$ cat config.mk
export PLATFORM = asap7
export DESIGN_NAME = pll_lock_supervisor
export DESIGN_NICKNAME = d
export VERILOG_FILES = /design/src/rtl/pll_sup_pkg.sv /design/src/rtl/sync_2ff.sv /design/src/rtl/pll_lock_supervisor.sv
export SDC_FILE = /design/constraint.sdc
export NUM_CORES = 1
export LEC_CHECK = 0
export BUFFER_PORTS_ARGS = -buffer_cell BUFx2_ASAP7_75t_R
export CAP_MARGIN = 5
export CORE_MARGIN = 2.5
export CORE_UTILIZATION = 26
export CORNER = TC
export CTS_BUF_LIST = BUFx4_ASAP7_75t_R BUFx8_ASAP7_75t_R BUFx16f_ASAP7_75t_R
export DETAILED_ROUTE_END_ITERATION = 10
export PLACE_DENSITY = 0.48
export SLEW_MARGIN = 20
export SYNTH_ARGS = -nofsm -noshare
export SYNTH_HDL_FRONTEND = slang
export SYNTH_SLANG_ARGS = --single-unit
$ cat constraint.sdc
# times in ps, capacitances in fF
create_clock -name clk_100MHz_i -period 780 [get_ports clk_100MHz_i]
set_input_delay 78 -clock clk_100MHz_i [delete_from_list [all_inputs] [get_ports clk_100MHz_i]]
set_output_delay 78 -clock clk_100MHz_i [all_outputs]
set_load 2 [all_outputs]
$ cat src/rtl/pll_sup_pkg.sv
// rtl/pll_sup_pkg.sv - state encodings and width helpers for the PLL lock supervisor
package pll_sup_pkg;

  typedef enum logic [2:0] {
    ST_RESET_PLL = 3'd0,
    ST_WAIT_LOCK = 3'd1,
    ST_STABILIZE = 3'd2,
    ST_RUN       = 3'd3,
    ST_FAULT     = 3'd4,
    ST_PWRDN     = 3'd5
  } state_e;

  function automatic int retry_width(input int max_retries);
    return (max_retries < 1) ? 1 : $clog2(max_retries + 1);
  endfunction

  function automatic int timer_width(input int a, input int b, input int c);
    int m;
    m = a;
    if (b > m) m = b;
    if (c > m) m = c;
    return $clog2(m) + 1;
  endfunction

endpackage

$ cat src/rtl/sync_2ff.sv
// rtl/sync_2ff.sv - two-flop synchroniser for a single asynchronous level
module sync_2ff (
  input  logic clk,
  input  logic rst_n,
  input  logic d_i,
  output logic q_o
);

  logic meta_q;
  logic sync_q;

  always_ff @(posedge clk or negedge rst_n) begin
    if (!rst_n) begin
      meta_q <= 1'b0;
      sync_q <= 1'b0;
    end else begin
      meta_q <= d_i;
      sync_q <= meta_q;
    end
  end

  assign q_o = sync_q;

endmodule

$ cat src/rtl/pll_lock_supervisor.sv
// rtl/pll_lock_supervisor.sv - sequences PLL reset/lock and gates the counters on a stable lock
module pll_lock_supervisor
  import pll_sup_pkg::*;
#(
  parameter int RST_CYCLES   = 16,
  parameter int LOCK_TIMEOUT = 100000,
  parameter int LOCK_STABLE  = 1024,
  parameter int MAX_RETRIES  = 3
) (
  input  logic                                clk_100MHz_i,
  input  logic                                rst_n,
  input  logic                                pll_locked_i,
  input  logic                                pwrdn_req_i,
  input  logic                                en_req_i,
  input  logic                                fault_clr_i,
  output logic                                pll_rst_o,
  output logic                                pll_pwrdwn_o,
  output logic                                cnt_rst_o,
  output logic                                cnt_en_o,
  output logic [2:0]                          state_o,
  output logic [retry_width(MAX_RETRIES)-1:0] retry_cnt_o,
  output logic                                fault_o,
  output logic                                lock_lost_o
);

  localparam int RW = retry_width(MAX_RETRIES);
  localparam int TW = timer_width(RST_CYCLES, LOCK_TIMEOUT, LOCK_STABLE);
  localparam logic [TW-1:0] RST_LAST     = TW'(RST_CYCLES - 1);
  localparam logic [TW-1:0] TIMEOUT_LAST = TW'(LOCK_TIMEOUT - 1);
  localparam logic [TW-1:0] STABLE_LAST  = TW'(LOCK_STABLE - 1);
  localparam logic [RW-1:0] RETRY_MAX    = RW'(MAX_RETRIES);

  logic lock_s;

  sync_2ff u_lock_sync (
    .clk  (clk_100MHz_i),
    .rst_n(rst_n),
    .d_i  (pll_locked_i),
    .q_o  (lock_s)
  );

  state_e        state_q, state_d;
  logic [TW-1:0] timer_q, timer_d, timer_inc;
  logic [RW-1:0] retry_q, retry_d;
  logic          fault_q, fault_d;
  logic          lock_lost_q, lock_lost_d;
  logic          pll_rst_q, pll_rst_d;
  logic          pll_pwrdwn_q, pll_pwrdwn_d;
  logic          cnt_rst_q, cnt_rst_d;
  logic          cnt_en_q, cnt_en_d;

  // Shared timer saturates so a stuck state can never alias back to an early count.
  assign timer_inc = (&timer_q) ? timer_q : timer_q + TW'(1);

  always_comb begin
    state_d     = state_q;
    timer_d     = timer_inc;
    retry_d     = retry_q;
    fault_d     = fault_q;
    lock_lost_d = 1'b0;

    if (pwrdn_req_i) begin
      state_d = ST_PWRDN;
      timer_d = '0;
    end else begin
      case (state_q)
        ST_RESET_PLL: begin
          if (timer_q >= RST_LAST) begin
            state_d = ST_WAIT_LOCK;
            timer_d = '0;
          end
        end
        ST_WAIT_LOCK: begin
          if (lock_s) begin
            state_d = ST_STABILIZE;
            timer_d = '0;
          end else if (timer_q >= TIMEOUT_LAST) begin
            timer_d = '0;
            if (retry_q == RETRY_MAX) begin
              state_d = ST_FAULT;
              fault_d = 1'b1;
            end else begin
              state_d = ST_RESET_PLL;
              retry_d = retry_q + RW'(1);
            end
          end
        end
        ST_STABILIZE: begin
          // A glitch just restarts the lock wait; it is not a failed attempt.
          if (!lock_s) begin
            state_d = ST_WAIT_LOCK;
            timer_d = '0;
          end else if (timer_q >= STABLE_LAST) begin
            state_d = ST_RUN;
            timer_d = '0;
            retry_d = '0;
          end
        end
        ST_RUN: begin
          timer_d = '0;
          if (!lock_s) begin
            state_d     = ST_RESET_PLL;
            lock_lost_d = 1'b1;
          end
        end
        ST_FAULT: begin
          timer_d = '0;
          if (fault_clr_i) begin
            state_d = ST_RESET_PLL;
            retry_d = '0;
            fault_d = 1'b0;
          end
        end
        ST_PWRDN: begin
          state_d = ST_RESET_PLL;
          timer_d = '0;
          retry_d = '0;
          fault_d = 1'b0;
        end
        default: begin
          state_d = ST_RESET_PLL;
          timer_d = '0;
        end
      endcase
    end

    pll_rst_d    = (state_d == ST_RESET_PLL) || (state_d == ST_FAULT) || (state_d == ST_PWRDN);
    pll_pwrdwn_d = (state_d == ST_PWRDN);
    cnt_rst_d    = (state_d != ST_RUN);
    cnt_en_d     = (state_d == ST_RUN) && en_req_i;
  end

  always_ff @(posedge clk_100MHz_i or negedge rst_n) begin
    if (!rst_n) begin
      state_q      <= ST_RESET_PLL;
      timer_q      <= '0;
      retry_q      <= '0;
      fault_q      <= 1'b0;
      lock_lost_q  <= 1'b0;
      pll_rst_q    <= 1'b1;
      pll_pwrdwn_q <= 1'b0;
      cnt_rst_q    <= 1'b1;
      cnt_en_q     <= 1'b0;
    end else begin
      state_q      <= state_d;
      timer_q      <= timer_d;
      retry_q      <= retry_d;
      fault_q      <= fault_d;
      lock_lost_q  <= lock_lost_d;
      pll_rst_q    <= pll_rst_d;
      pll_pwrdwn_q <= pll_pwrdwn_d;
      cnt_rst_q    <= cnt_rst_d;
      cnt_en_q     <= cnt_en_d;
    end
  end

  assign pll_rst_o    = pll_rst_q;
  assign pll_pwrdwn_o = pll_pwrdwn_q;
  assign cnt_rst_o    = cnt_rst_q;
  assign cnt_en_o     = cnt_en_q;
  assign state_o      = state_q;
  assign retry_cnt_o  = retry_q;
  assign fault_o      = fault_q;
  assign lock_lost_o  = lock_lost_q;

endmodule
# Yosys cells after proc, flatten, opt, wreduce, memory -nomap -nowiden
# Index checks and enable logic that the tools add are counted.
# totals
ff_bits,31
output_inout_bits,11
# op_classes
add_sub_neg,2
n_lt_le_gt_ge,3
n_eq_ne,17
n_mux,33
bitwise_logic,1
n_reduce_logical,10
# ops
operator,n
$mux W18,7
$pmux W18 S3,1
$mux W3,9
$add A18 B1 Y18 const B,1
$ge A18 B10 Y1 const B,1
$ge A18 B17 Y1 const B,1
$ge A18 B4 Y1 const B,1
$reduce_and A18 Y1,1
$pmux W3 S5,1
$eq A3 B3 Y1 const B,4
$mux W2,6
$ne A2 B2 Y1 const B,6
$eq A3 B2 Y1 const B,3
$pmux W2 S4,1
$reduce_and A8 Y1,1
$mux W1,7
$logic_not A3 Y1,2
$reduce_and A6 Y1,1
$reduce_bool A4 Y1,1
$eq A3 B1 Y1 const B,1
$ne A3 B2 Y1 const B,1
$pmux W1 S3,1
$reduce_bool A3 Y1,1
$add A2 B1 Y2 const B,1
other kinds (5),6

# Longest topological paths before layout
# Gate-level depths: netlist (run 1).
# depth
word_depth,9
mapped_depth,8

# Cells and area by module
# From an unflattened synthesis (run 1), not the netlist that was laid out.
# unflattened
cells_unflattened,162
area_unflattened_um2,23.765
# by_module_without_submodules
module,instances,cells_per_inst,area_each_um2,seq_area_each_um2
pll_lock_supervisor,1,157,22.818,10.614
sync_2ff,1,5,0.948,0.758

# Least setup slack after synthesis (run 1)
# OpenSTA, ideal clock, no wires.
# synth_timing
path_type,reg2reg
from,register timer_q[0]
to,register timer_q[4]
setup_time_ps,7.7
t_arrival_ps,305.7
t_required_ps,772.3
path_slack_ps,466.5
stages_incl_launch_ff,9
cell_sequence,DFFASRHQNx1 -> OR5x1 -> BUFx6f -> OR3x2 -> AND3x1 -> AO221x1 -> BUFx6f -> AND2x4 -> AND3x2
# synth_via
elab_chain_len,6
word_cells_on_any_way,13
classes_between,add/sub: 1; order compare: 3; mux: 8; reduce/logical: 1
# synth_rtl
element,line,rtl
from (decl),pll_lock_supervisor.sv:43,"logic [TW-1:0] timer_q, timer_d, timer_inc;"
from (signal assigned),pll_lock_supervisor.sv:146,timer_q <= timer_d;
$add A18 B1 Y18 / $reduce_and A18 Y1 (equally long branches),pll_lock_supervisor.sv:53,assign timer_inc = (&timer_q) ? timer_q : timer_q + TW'(1);
$mux W18,pll_lock_supervisor.sv:53,
"$mux W18, on equally long branches","pll_lock_supervisor.sv:93, pll_lock_supervisor.sv:77",
"$mux W18, on equally long branches","pll_lock_supervisor.sv:90, pll_lock_supervisor.sv:74",
$pmux W18 S3 (*),pll_lock_supervisor.sv:66,case (state_q)
$mux W18 (*),pll_lock_supervisor.sv:62,if (pwrdn_req_i) begin
via timer_d[4],pll_lock_supervisor.sv:43,
# The timed path passes the listed nets; every way through them passes the cells marked *.
# A chain may end at the register's enable or synchronous reset.

# Final worst setup path (run 1)
# layout_timing
from,register timer_q[0]
to,register timer_q[11]
# Same word-level chain as after synthesis.

==> results_dict.tcl, run 1 <==
set metrics [dict create \
    outcome "finished, final reports clean" \
    hold_viol_final 0 \
    p_sw_mw 0.0276 \
    p_int_mw 0.0506 \
    postRouteAntennaNets 0 \
    clock_skew_ps 3.59 \
    pwr-share-clk 0.413 \
    setup_tns_ps 0 \
    fin_crit_sh 0.451 \
    postCtsSetupRepairBufs 0 \
    synth_top_area_frac 0.474 \
    vdd_ir_drop_max_v 0.000768 \
    startpoint_type "flop" \
    wire_per_inst_um 1.66 \
    arrival_ps 402 \
    largest-register "timer_q" \
    synth_compound_area_frac 0.127 \
    ys_top_cells_by_area "DFFASRHQNx1 47%, AND3x1 4.0%, XOR2x2 4.0%" \
    viasPerCell 5.89 \
    dr_wl_m4_um 30 \
    synthXorXnorAreaFrac 0.0468 \
    sw_frac_of_total 0.353 \
    seq_power_share 0.415 \
    rr_endpoint "timer_q[11]$_DFF_PN0_" \
    ys_types 35 \
    cp_max_fo 9 \
    vias 1590 \
    synthAdderAreaFrac 0 \
    dr.pass1.iters 2 \
    timing.fmax_ghz 2.84 \
    synth_seq_cells 30 \
    drc_errors 0 \
    numCtsBuffers 5 \
    wl_m2_um 213 \
    tightest_slew_ps 138 \
    numPortBuffers 16 \
    max_cap_violations 0 \
    final_cell_area_um2 28.4 \
    cts_tree "done" \
    drt_iter0_drc 58 \
    cts_sinks 30 \
    slew_headroom 0.570 \
    die_width_um 14.6 \
    fp.dieArea_um2 213 \
    drt_wl_total_um 449 \
    top_layer_used "M5" \
    p_per_area_nw_per_um2 2760 \
    grt_max_degree 31 \
    gp_congestion 0.509 \
    rr_worst_depth 6 \
    synth-simple-area-share 0.284 \
    final_net_count 207 \
    cts_max_level 2 \
    hold_path.class "in2reg" \
    holdBufCountCts 0 \
    fp.dieH_um 14.6 \
    cts_buffer_depth 2 \
    n_fill_cell 429 \
    ioPinCount 17 \
    syn-instance-count 158 \
    crit_required_ps 830 \
    synth-seq-area-share 0.474 \
    hold_start "pll_locked_i" \
    placed_area_um2 27.6 \
    largest_reg_flops 17 \
    synth_area_leader_cell "DFFASRHQNx1" \
    min_period_ps 352 \
    grt_usage 0.0269 \
    holdWs_ps 23.0 \
    clk_latency_ps 55 \
    p_leak_nw 18.5 \
    num_rows 34 \
    reg2reg_setup_slack_ps 428 \
    yosys_warnings 1 \
    rsz0062_at_grt "no" \
    final_max_slew_viol_count 0 \
    min_path_cells 1 \
    coreArea_um2 87.7 \
    synth_area_um2 24.0 \
    clk_pin_slew_ps 22 \
    p_comb_frac 0.172 \
    synth_comb_area_leader "simple AND/OR/NAND/NOR gates" \
    drive_above_1_share 0.287 \
    whs_endpoint "u_lock_sync.meta_q$_DFF_PN0_" \
    grt_pass1_wl_um 748 \
    wl_m3_um 196 \
    start_util 0.273 \
    reg2reg_from "timer_q[0]$_DFF_PN0_" \
    crit_type "reg2reg" \
    overflow 0 \
    setup_viol 0 \
    hpwlAfterDp_um 335 \
    first_global_vias 1474 \
    synthToLayoutAreaGrowth_pct 18.2 \
    postCtsResizedCells 0 \
    n_antenna_cell 0 \
    crit_path_end_kind "flop" \
    cts_root_buf "BUFx4" \
    avgSynthCellArea_um2 0.152 \
]
==> placed cells by master (no fill, tap or decap), types with 6 or more instances in the layout <==
cell type,instances
XOR2x2,6
AND3x2,8
OAI21x1,7
AND4x1,6
BUFx2,16
NAND2x1,7
AND3x1,11
DFFASRHQNx1,30
TIEHIx1,30
INVx1,16
BUFx4,6
OR3x1,9
==> worst max path at each step <==
stage	from	depth (start not counted)	slack (ps)	end
after global placement	timer_q[0]$_DFF_PN0_	6	434	timer_q[4]$_DFF_PN0_
after global routing	timer_q[0]$_DFF_PN0_	6	418	timer_q[12]$_DFF_PN0_
after CTS	timer_q[0]$_DFF_PN0_	6	429	timer_q[12]$_DFF_PN0_
final	timer_q[0]$_DFF_PN0_	6	428	timer_q[11]$_DFF_PN0_
after floorplan	timer_q[0]$_DFF_PN0_	8	467	timer_q[4]$_DFF_PN0_
after detailed placement	timer_q[0]$_DFF_PN0_	6	432	timer_q[4]$_DFF_PN0_
==> kinds of logic (layout without fill, tap and decap cells) <==
family	Yosys count	count (layout)
buffers and inverters	26	41
other	1	30
DFF	30	30
AOI/OAI and AO/OA	25	25
xor gates and xnor gates	7	7
and+or+nand+nor	69	69
==> power groups by stage <==
stage	clock network (mW)	logic, mW	registers [mW]
2_1_floorplan	0	0.0108	0.0326
3_3_place_gp	0	0.0137	0.0334
3_5_place_dp	0	0.0137	0.0334
4_1_cts	0.0332	0.0137	0.0325
5_1_grt	0.0345	0.0145	0.0326
6_report	0.0324	0.0134	0.0325
==> area by class of cell <==
type                       count  area [um^2]  share of cell area
clock buffer                   6        0.612              0.0216
clock inverter                 2        0.160             0.00566
inverter                      17        0.758              0.0267
multi-input combinational    101         11.0               0.388
sequential                    30         11.4               0.401
tap                           68         1.98              0.0699
tie                           30         1.31              0.0463
timing repair buffer          16         1.17              0.0411
==> worst max-delay path, stage by stage, from the launching register on <==
cell,delay [ps]
DFFASRHQNx1,77
OR5x1,80
OR3x2,58
AND3x1,23
AO221x1,48
AND2x4,36
AND3x2,20
==> Yosys cell counts <==
library cell and count:
AND3x2 8, OAI21x1 7, OA21x2 2, OR2x2 3
BUFx2 6, AND4x2 1, AND2x2 3, AOI211x1 1
OR4x1 4, OA211x2 2, AO21x1 4, OA22x2 1
DFFASRHQNx1 30, OR3x2 2, OR3x1 9, XOR2x2 6
AO221x1 2, AND4x1 6, AOI21x1 4, AND5x1 3
INVx2 1, NOR2x2 1, BUFx6f 2, BUFx3 1
INVx1 16, NAND2x1 7, XNOR2x2 1, OA31x2 1
TIEHIx1 1, OR5x1 2, OAI22x1 1, AND3x1 11
NOR2x1 5, AND2x4 2, NOR3x1 2
==> per-layer routing <==
layer / track usage / up-vias
M5: 0.00717 / 0
M3: 0.0455 / 70
M4: 0.0106 / 12
M2: 0.0683 / 902
M1: - / 606
M7: 0 / -
M6: 0 / 0
==> metrics by stage <==
| step | std cells | power [mW] | setup WS [ps] | utilization |
|---|---|---|---|---|
| CTS | 270 | 0.0793 | 429 | 0.323 |
| detailed placement | 262 | 0.0470 | 432 | 0.314 |
| finish | 270 | 0.0783 | 428 | 0.323 |
| floorplan | 187 | 0.0434 | 467 | - |
| global route | 270 | 0.0816 | 418 | 0.323 |
| global placement | 262 | 0.0471 | 434 | 0.314 |
Note: power is estimated with default switching activity, not from simulation.
==> inputs of run 2 (changes only) <==
--- a/config.mk
+++ b/config.mk
@@ -12,7 +12,7 @@
 export CORNER = TC
 export CTS_BUF_LIST = BUFx4_ASAP7_75t_R BUFx8_ASAP7_75t_R BUFx16f_ASAP7_75t_R
 export DETAILED_ROUTE_END_ITERATION = 10
-export PLACE_DENSITY = 0.48
+export PLACE_DENSITY = 0.5
 export SLEW_MARGIN = 20
 export SYNTH_ARGS = -nofsm -noshare
 export SYNTH_HDL_FRONTEND = slang
==> constraint.sdc (replaced) <==
# times in ps, capacitances in fF
create_clock -name clk_100MHz_i -period 310 [get_ports clk_100MHz_i]
set_input_delay 31 -clock clk_100MHz_i [delete_from_list [all_inputs] [get_ports clk_100MHz_i]]
set_output_delay 31 -clock clk_100MHz_i [all_outputs]
set_load 2 [all_outputs]
==> run 2 against run 1 <==
- hold slack worse by 21 ps
- die area stayed put
- highest routed layer unchanged
- worst setup slack worse by 420 ps
- first-iteration DRC count decreased by 52%
- largest power group is now clock
- sequential cell count did not move
- final area is 8.1% higher
- non-clock buffer count is 26 higher
==> results_dict.tcl, run 2 (synthesized netlist as in run 1, its figures left out) <==
set metrics [dict create \
    numPortBuffers 16 \
    tightest_slew_ps 138 \
    setup_viol 0 \
    final_max_slew_viol_count 0 \
    crit_type "reg2reg" \
    fp.dieH_um 14.6 \
    hold_start "pwrdn_req_i" \
    hold_viol_final 0 \
    slew_headroom 0.568 \
    die_width_um 14.6 \
    largest_reg_flops 17 \
    setup_tns_ps 0 \
    viasPerCell 5.78 \
    vias 1711 \
    n_antenna_cell 0 \
    multi_input_area_um2 11.0 \
    wire_per_inst_um 1.64 \
    rsz0062_at_grt "no" \
    outcome "finished, final reports clean" \
    cts_sinks 30 \
    crit_path_end_kind "flop" \
    drc_errors 0 \
    rr_endpoint "timer_q[9]$_DFF_PN0_" \
    fin_crit_sh 0.983 \
    cts_buffer_depth 2 \
    fp.dieArea_um2 213 \
    overflow 0 \
    slowest_delay_ps 63 \
    p_per_area_nw_per_um2 6710 \
    postRouteAntennaNets 0 \
    final_net_count 233 \
    rr_worst_depth 6 \
    crit_required_ps 347 \
    layout_common_cells "30 x DFFASRHQNx1, 30 x TIEHIx1, 21 x BUFx2, 21 x BUFx3, 16 x INVx1" \
    min_path_cells 2 \
    startpoint_type "flop" \
    num_rows 34 \
    drt_wl_total_um 486 \
    max_cap_violations 0 \
    cp_max_fo 9 \
    cts_tree "done" \
    dr.pass1.iters 2 \
    cp_top_family "simple AND/OR/NAND/NOR gates" \
    clk_latency_ps 54 \
    seq_area_um2 11.4 \
    grt_max_degree 31 \
    drt_iter0_drc 28 \
    critical_path_cell_count 6 \
    grt_usage 0.0279 \
    crit_buf_inv 0 \
    drive_above_1_share 0.373 \
    clock_skew_ps 3.08 \
    hpwlAfterDp_um 357 \
    first_global_vias 1568 \
    synthToLayoutAreaGrowth_pct 27.8 \
    vdd_ir_drop_max_v 0.00171 \
    path_cells "AND4x1 -> AND4x2 -> AND4x1 -> AO221x1 -> AND2x4 -> AND3x2" \
    arrival_ps 341 \
    start_util 0.273 \
    gp_congestion 0.518 \
    timing.fmax_ghz 3.28 \
    clk_pin_slew_ps 20 \
    reg2reg_setup_slack_ps 5 \
    final_core_util 0.349 \
    cts_root_buf "BUFx4" \
    coreArea_um2 87.7 \
    cts_max_level 2 \
    hold_path.class "in2reg" \
    reg2reg_from "timer_q[12]$_DFF_PN0_" \
    n_fill_cell 438 \
    critical_path.most_common_cell "AND4x1" \
    ioPinCount 17 \
    whs_endpoint "pll_pwrdwn_o$_DFF_PN0_" \
    grt_pass1_wl_um 772 \
    largest-register "timer_q" \
    numCtsBuffers 5 \
    min_period_ps 305 \
    p_leak_nw 23.0 \
    cp_slowest_cell "DFFASRHQNx1" \
]
-- run 2: changes by cell type in the layout (fill, tap and decap cells not counted), sizes merged --
cell,change
BUF,+27
INV,-1
-- run 2: area by class of cell --
cell class / instances / share of cell area
repair buffers: 42 / 0.110
tie cells: 30 / 0.0428
inverters: 17 / 0.0247
clock buffers: 7 / 0.0257
flip-flops and latches: 30 / 0.371
well taps: 68 / 0.0647
multi-input cells: 101 / 0.359
clock inverters: 1 / 0.00190
-- run 2: metrics by stage --
step	setup slack, ps	hold WS, ps	power, mW	cells	area, um^2
floorplan	-1.01	4.33	0.109	187	25.3
global placement	7.66	36.6	0.121	280	29.2
detailed placement	4.70	36.8	0.121	280	29.2
CTS	2.68	2.06	0.208	293	30.4
global route	0.291	1.69	0.213	296	30.6
finish	5.25	2.25	0.206	296	30.6
-- run 2: what timing repair did --
action / in CTS / in global routing
hold buffers: 5 / 0
setup buffers: 0 / 3
endpoints found under the hold margin: 8 / 0
endpoints found under the setup margin: 0 / 15
gates resized for setup: 0 / 1
-- run 2: layer usage --
metal | part of all wire | track usage | routed length [um]
M4 | 0.064 | 0.00964 | 31
M7 | 0 | 0 | 0
M5 | 0.019 | 0.00698 | 9
M2 | 0.46 | 0.0673 | 225
M6 | 0 | 0 | 0
M3 | 0.45 | 0.0514 | 219
-- run 2: where the power goes --
part | internal (mW) | total (mW) | leakage (nW) | switching, mW
Sequential | 0.0771 | 0.0804 | 4.59 | 0.00333
Combinational | 0.0150 | 0.0387 | 17.4 | 0.0237
Clock | 0.0463 | 0.0864 | 1.01 | 0.0402
Total | 0.138 | 0.206 | 23.0 | 0.0673
-- run 2: how the worst max path moves through the flow --
stage                     startpoint                    end  slack, ps
3_3_place_gp    timer_q[3]$_DFF_PN0_  timer_q[12]$_DFF_PN0_          8
6_report       timer_q[12]$_DFF_PN0_   timer_q[9]$_DFF_PN0_          5
3_5_place_dp   timer_q[14]$_DFF_PN0_  timer_q[12]$_DFF_PN0_          5
5_1_grt        timer_q[12]$_DFF_PN0_   timer_q[9]$_DFF_PN0_        0.3
4_1_cts        timer_q[14]$_DFF_PN0_   timer_q[2]$_DFF_PN0_          3
2_1_floorplan   timer_q[1]$_DFF_PN0_   timer_q[4]$_DFF_PN0_         -1
==> inputs of run 3 (changes only) <==
--- a/config.mk
+++ b/config.mk
@@ -5,6 +5,7 @@
 export SDC_FILE = /design/constraint.sdc
 export NUM_CORES = 1
 export LEC_CHECK = 0
+export ABC_AREA = 1
 export BUFFER_PORTS_ARGS = -buffer_cell BUFx2_ASAP7_75t_R
 export CAP_MARGIN = 5
 export CORE_MARGIN = 2.5
@@ -13,6 +14,7 @@
 export CTS_BUF_LIST = BUFx4_ASAP7_75t_R BUFx8_ASAP7_75t_R BUFx16f_ASAP7_75t_R
 export DETAILED_ROUTE_END_ITERATION = 10
 export PLACE_DENSITY = 0.5
+export SETUP_SLACK_MARGIN = 10.0
 export SLEW_MARGIN = 20
 export SYNTH_ARGS = -nofsm -noshare
 export SYNTH_HDL_FRONTEND = slang
==> constraint.sdc (replaced) <==
# times in ps, capacitances in fF
create_clock -name clk_100MHz_i -period 270 [get_ports clk_100MHz_i]
set_input_delay 27 -clock clk_100MHz_i [delete_from_list [all_inputs] [get_ports clk_100MHz_i]]
set_output_delay 27 -clock clk_100MHz_i [all_outputs]
set_load 2 [all_outputs]
==> run 3 against run 2 <==
- the run now ends with setup timing unresolved
- sequential share of layout area decreased by 7.6 points
- final cell count is 28% higher
- critical path depth rose by 2
- synthesized cell count rose by 28%
- clock power rose by 3.1%
- first-iteration DRC count down 43%
- maximum frequency up 12%
- die area up 13%
- non-clock buffer count up 25
- synthesized area up 20%
- register-to-register slack worse by 7 ps
- largest power group is now registers
==> results_dict.tcl, run 3 <==
set metrics [dict create \
    timing.fmax_ghz 3.68 \
    path_cells "AND2x2 -> NAND2x1 -> OAI21x1 -> OAI21x1 -> AND3x2 -> OAI21x1 -> BUFx6f -> NOR2x2" \
    failed_checks "setup timing" \
    die_width_um 15.5 \
    overflow 0 \
    ys_types 30 \
    vias 1906 \
    synth_area_leader_cell "DFFASRHQNx1" \
    viasPerCell 5.04 \
    p_per_area_nw_per_um2 6650 \
    grt_usage 0.0275 \
    fp.dieH_um 15.5 \
    synth_top_area_frac 0.394 \
    post-synth-top-count-cell "INVx1" \
    largest-register "timer_q" \
    synthTopCellsByCount "33 x INVx1, 30 x DFFASRHQNx1, 19 x NOR2x1" \
    postRouteAntennaNets 0 \
    setup_viol 7 \
    wire_per_inst_um 1.37 \
    final_common_cell "BUFx3" \
    rr_endpoint "timer_q[13]$_DFF_PN0_" \
    synth-seq-area-share 0.394 \
    num_rows 38 \
    vdd_ir_drop_max_v 0.00189 \
    cts_buffer_depth 2 \
    startpoint_type "flop" \
    synth_seq_cells 30 \
    drc_errors 0 \
    fin_crit_sh 1.01 \
    outcome "complete, but fails checks" \
    rsz0062_at_grt "yes" \
    reg2reg_setup_slack_ps -2 \
    grt_pass1_wl_um 869 \
    synth_area_um2 28.8 \
    cts_max_level 2 \
    cp_slowest_cell "DFFASRHQNx1" \
    gp_congestion 0.506 \
    numPortBuffers 16 \
    coreArea_um2 107 \
    tightest_slew_ps 142 \
    hold_viol_final 0 \
    drt_iter0_drc 16 \
    slowest_delay_ps 75 \
    synthToLayoutAreaGrowth_pct 33.5 \
    slew_headroom 0.556 \
    synthArstFlopShare 1.00 \
    hold_path.class "in2reg" \
    min_period_ps 272 \
    cp_max_fo 8 \
    drt_wl_total_um 516 \
    crit_buf_inv 1 \
    crit_start "timer_q[8]$_DFF_PN0_" \
    clk_pin_slew_ps 19 \
    reg2reg_from "timer_q[8]$_DFF_PN0_" \
    crit_type "reg2reg" \
    cts_root_buf "BUFx4" \
    cp_top_family "simple AND/OR/NAND/NOR gates" \
    ys_top_cells_by_area "DFFASRHQNx1 39%, NOR2x2 7.1%, NOR2x1 5.8%" \
    clock_skew_ps 3.34 \
    drive_above_1_share 0.427 \
    largest_reg_flops 17 \
    avgSynthCellArea_um2 0.143 \
    critical_path.most_common_cell "OAI21x1" \
    numCtsBuffers 5 \
    layout_setup_ws_ps -1.55 \
    holdWs_ps 4.70 \
    placed_area_um2 36.6 \
    critical_path_cell_count 8 \
    cts_sinks 30 \
    crit_required_ps 305 \
    layout_common_cells "43 x BUFx3, 31 x INVx1, 30 x DFFASRHQNx1, 30 x TIEHIx1, 21 x BUFx2" \
    max_cap_violations 0 \
    first_global_vias 1829 \
    p_leak_nw 32.6 \
    critPathCapture "timer_q[13]$_DFF_PN0_" \
    syn-instance-count 202 \
    start_util 0.268 \
    synthFlopType "DFFASRHQNx1" \
    yosys_warnings 1 \
    final_max_slew_viol_count 0 \
    arrival_ps 307 \
    clk_latency_ps 54 \
    final_cell_area_um2 38.5 \
    ioPinCount 17 \
    crit_path_end_kind "flop" \
    fp.dieArea_um2 241 \
    final_net_count 308 \
    grt_max_degree 31 \
    cts_tree "done" \
    n_antenna_cell 0 \
    dr.pass1.iters 3 \
    hpwlAfterDp_um 415 \
    rr_worst_depth 8 \
]
==> run 3: changes by cell type after synthesis, sizes merged, moves of 3 or more <==
cell / change
OR4: -3
AND4: -7
XOR2: +4
BUF: -6
AOI21: +6
NAND3: +5
AO21: -4
NOR2: +27
NAND2: +14
OR3: -6
OAI21: +4
AND3: -3
INV: +18
==> run 3: logic make-up after synthesis <==
family	share of synthesized area
other cells	0.00152
flops	0.394
compound gates	0.104
xor+xnor	0.0723
buf+inv	0.0708
simple gates	0.357
==> run 3: report_power, final <==
part           internal [mW]  leakage [nW]  total [mW]  switching (mW)
clock                 0.0464         0.836      0.0891          0.0426
combinational         0.0290          27.1      0.0673          0.0382
sequential            0.0939          4.64      0.0996         0.00570
==> run 3: what timing repair did <==
item,in CTS,in global routing
endpoints found under the setup margin,20,23
setup buffers,5,2
hold endpoints to repair,24,0
gates resized for setup,4,1
pin swaps,13,7
hold buffers,5,0
==> run 3: how the worst min path moves through the flow <==
| stage | startpoint | end | cells past startpoint |
|---|---|---|---|
| detailed placement | pll_locked_i | u_lock_sync.meta_q$_DFF_PN0_ | 1 |
| floorplan | rst_n | cnt_rst_o$_DFF_PN1_ | 0 |
| global route | en_req_i | cnt_en_o$_DFF_PN0_ | 2 |
| CTS | en_req_i | cnt_en_o$_DFF_PN0_ | 2 |
| global placement | pll_locked_i | u_lock_sync.meta_q$_DFF_PN0_ | 1 |
| finish | en_req_i | cnt_en_o$_DFF_PN0_ | 2 |
==> run 3: area by class of cell <==
type / count / area [um^2]
Tie cell: 30 / 1.31
Inverter: 35 / 1.59
Multi-Input combinational cell: 133 / 15.6
Sequential cell: 30 / 11.4
Clock buffer: 7 / 0.714
Tap cell: 76 / 2.22
Fill cell: 535 / 69.0
Timing Repair Buffer: 67 / 5.73
==> run 3: metrics by stage <==
step	worst slack, ps	setup TNS, ps	util	power (mW)	cells
global route	-11.2	-169	0.358	0.269	378
finish	-1.55	-5.35	0.358	0.256	378
global placement	-2.77	-4.78	0.341	0.169	359
floorplan	-23.4	-234	-	0.150	231
CTS	-1.99	-15.3	0.356	0.261	376
detailed placement	-1.75	-7.12	0.341	0.169	359
==> run 3: layer usage <==
layer / wire length, um / share of wire / GRT usage / vias to the layer above
M7: 0 / 0 / 0 / -
M6: 0 / 0 / 0 / 0
M5: 10 / 0.019 / 0.00735 / 0
M4: 32 / 0.062 / 0.0101 / 13
M3: 250 / 0.48 / 0.0538 / 47
M2: 223 / 0.43 / 0.0622 / 1049
M1: - / - / - / 797
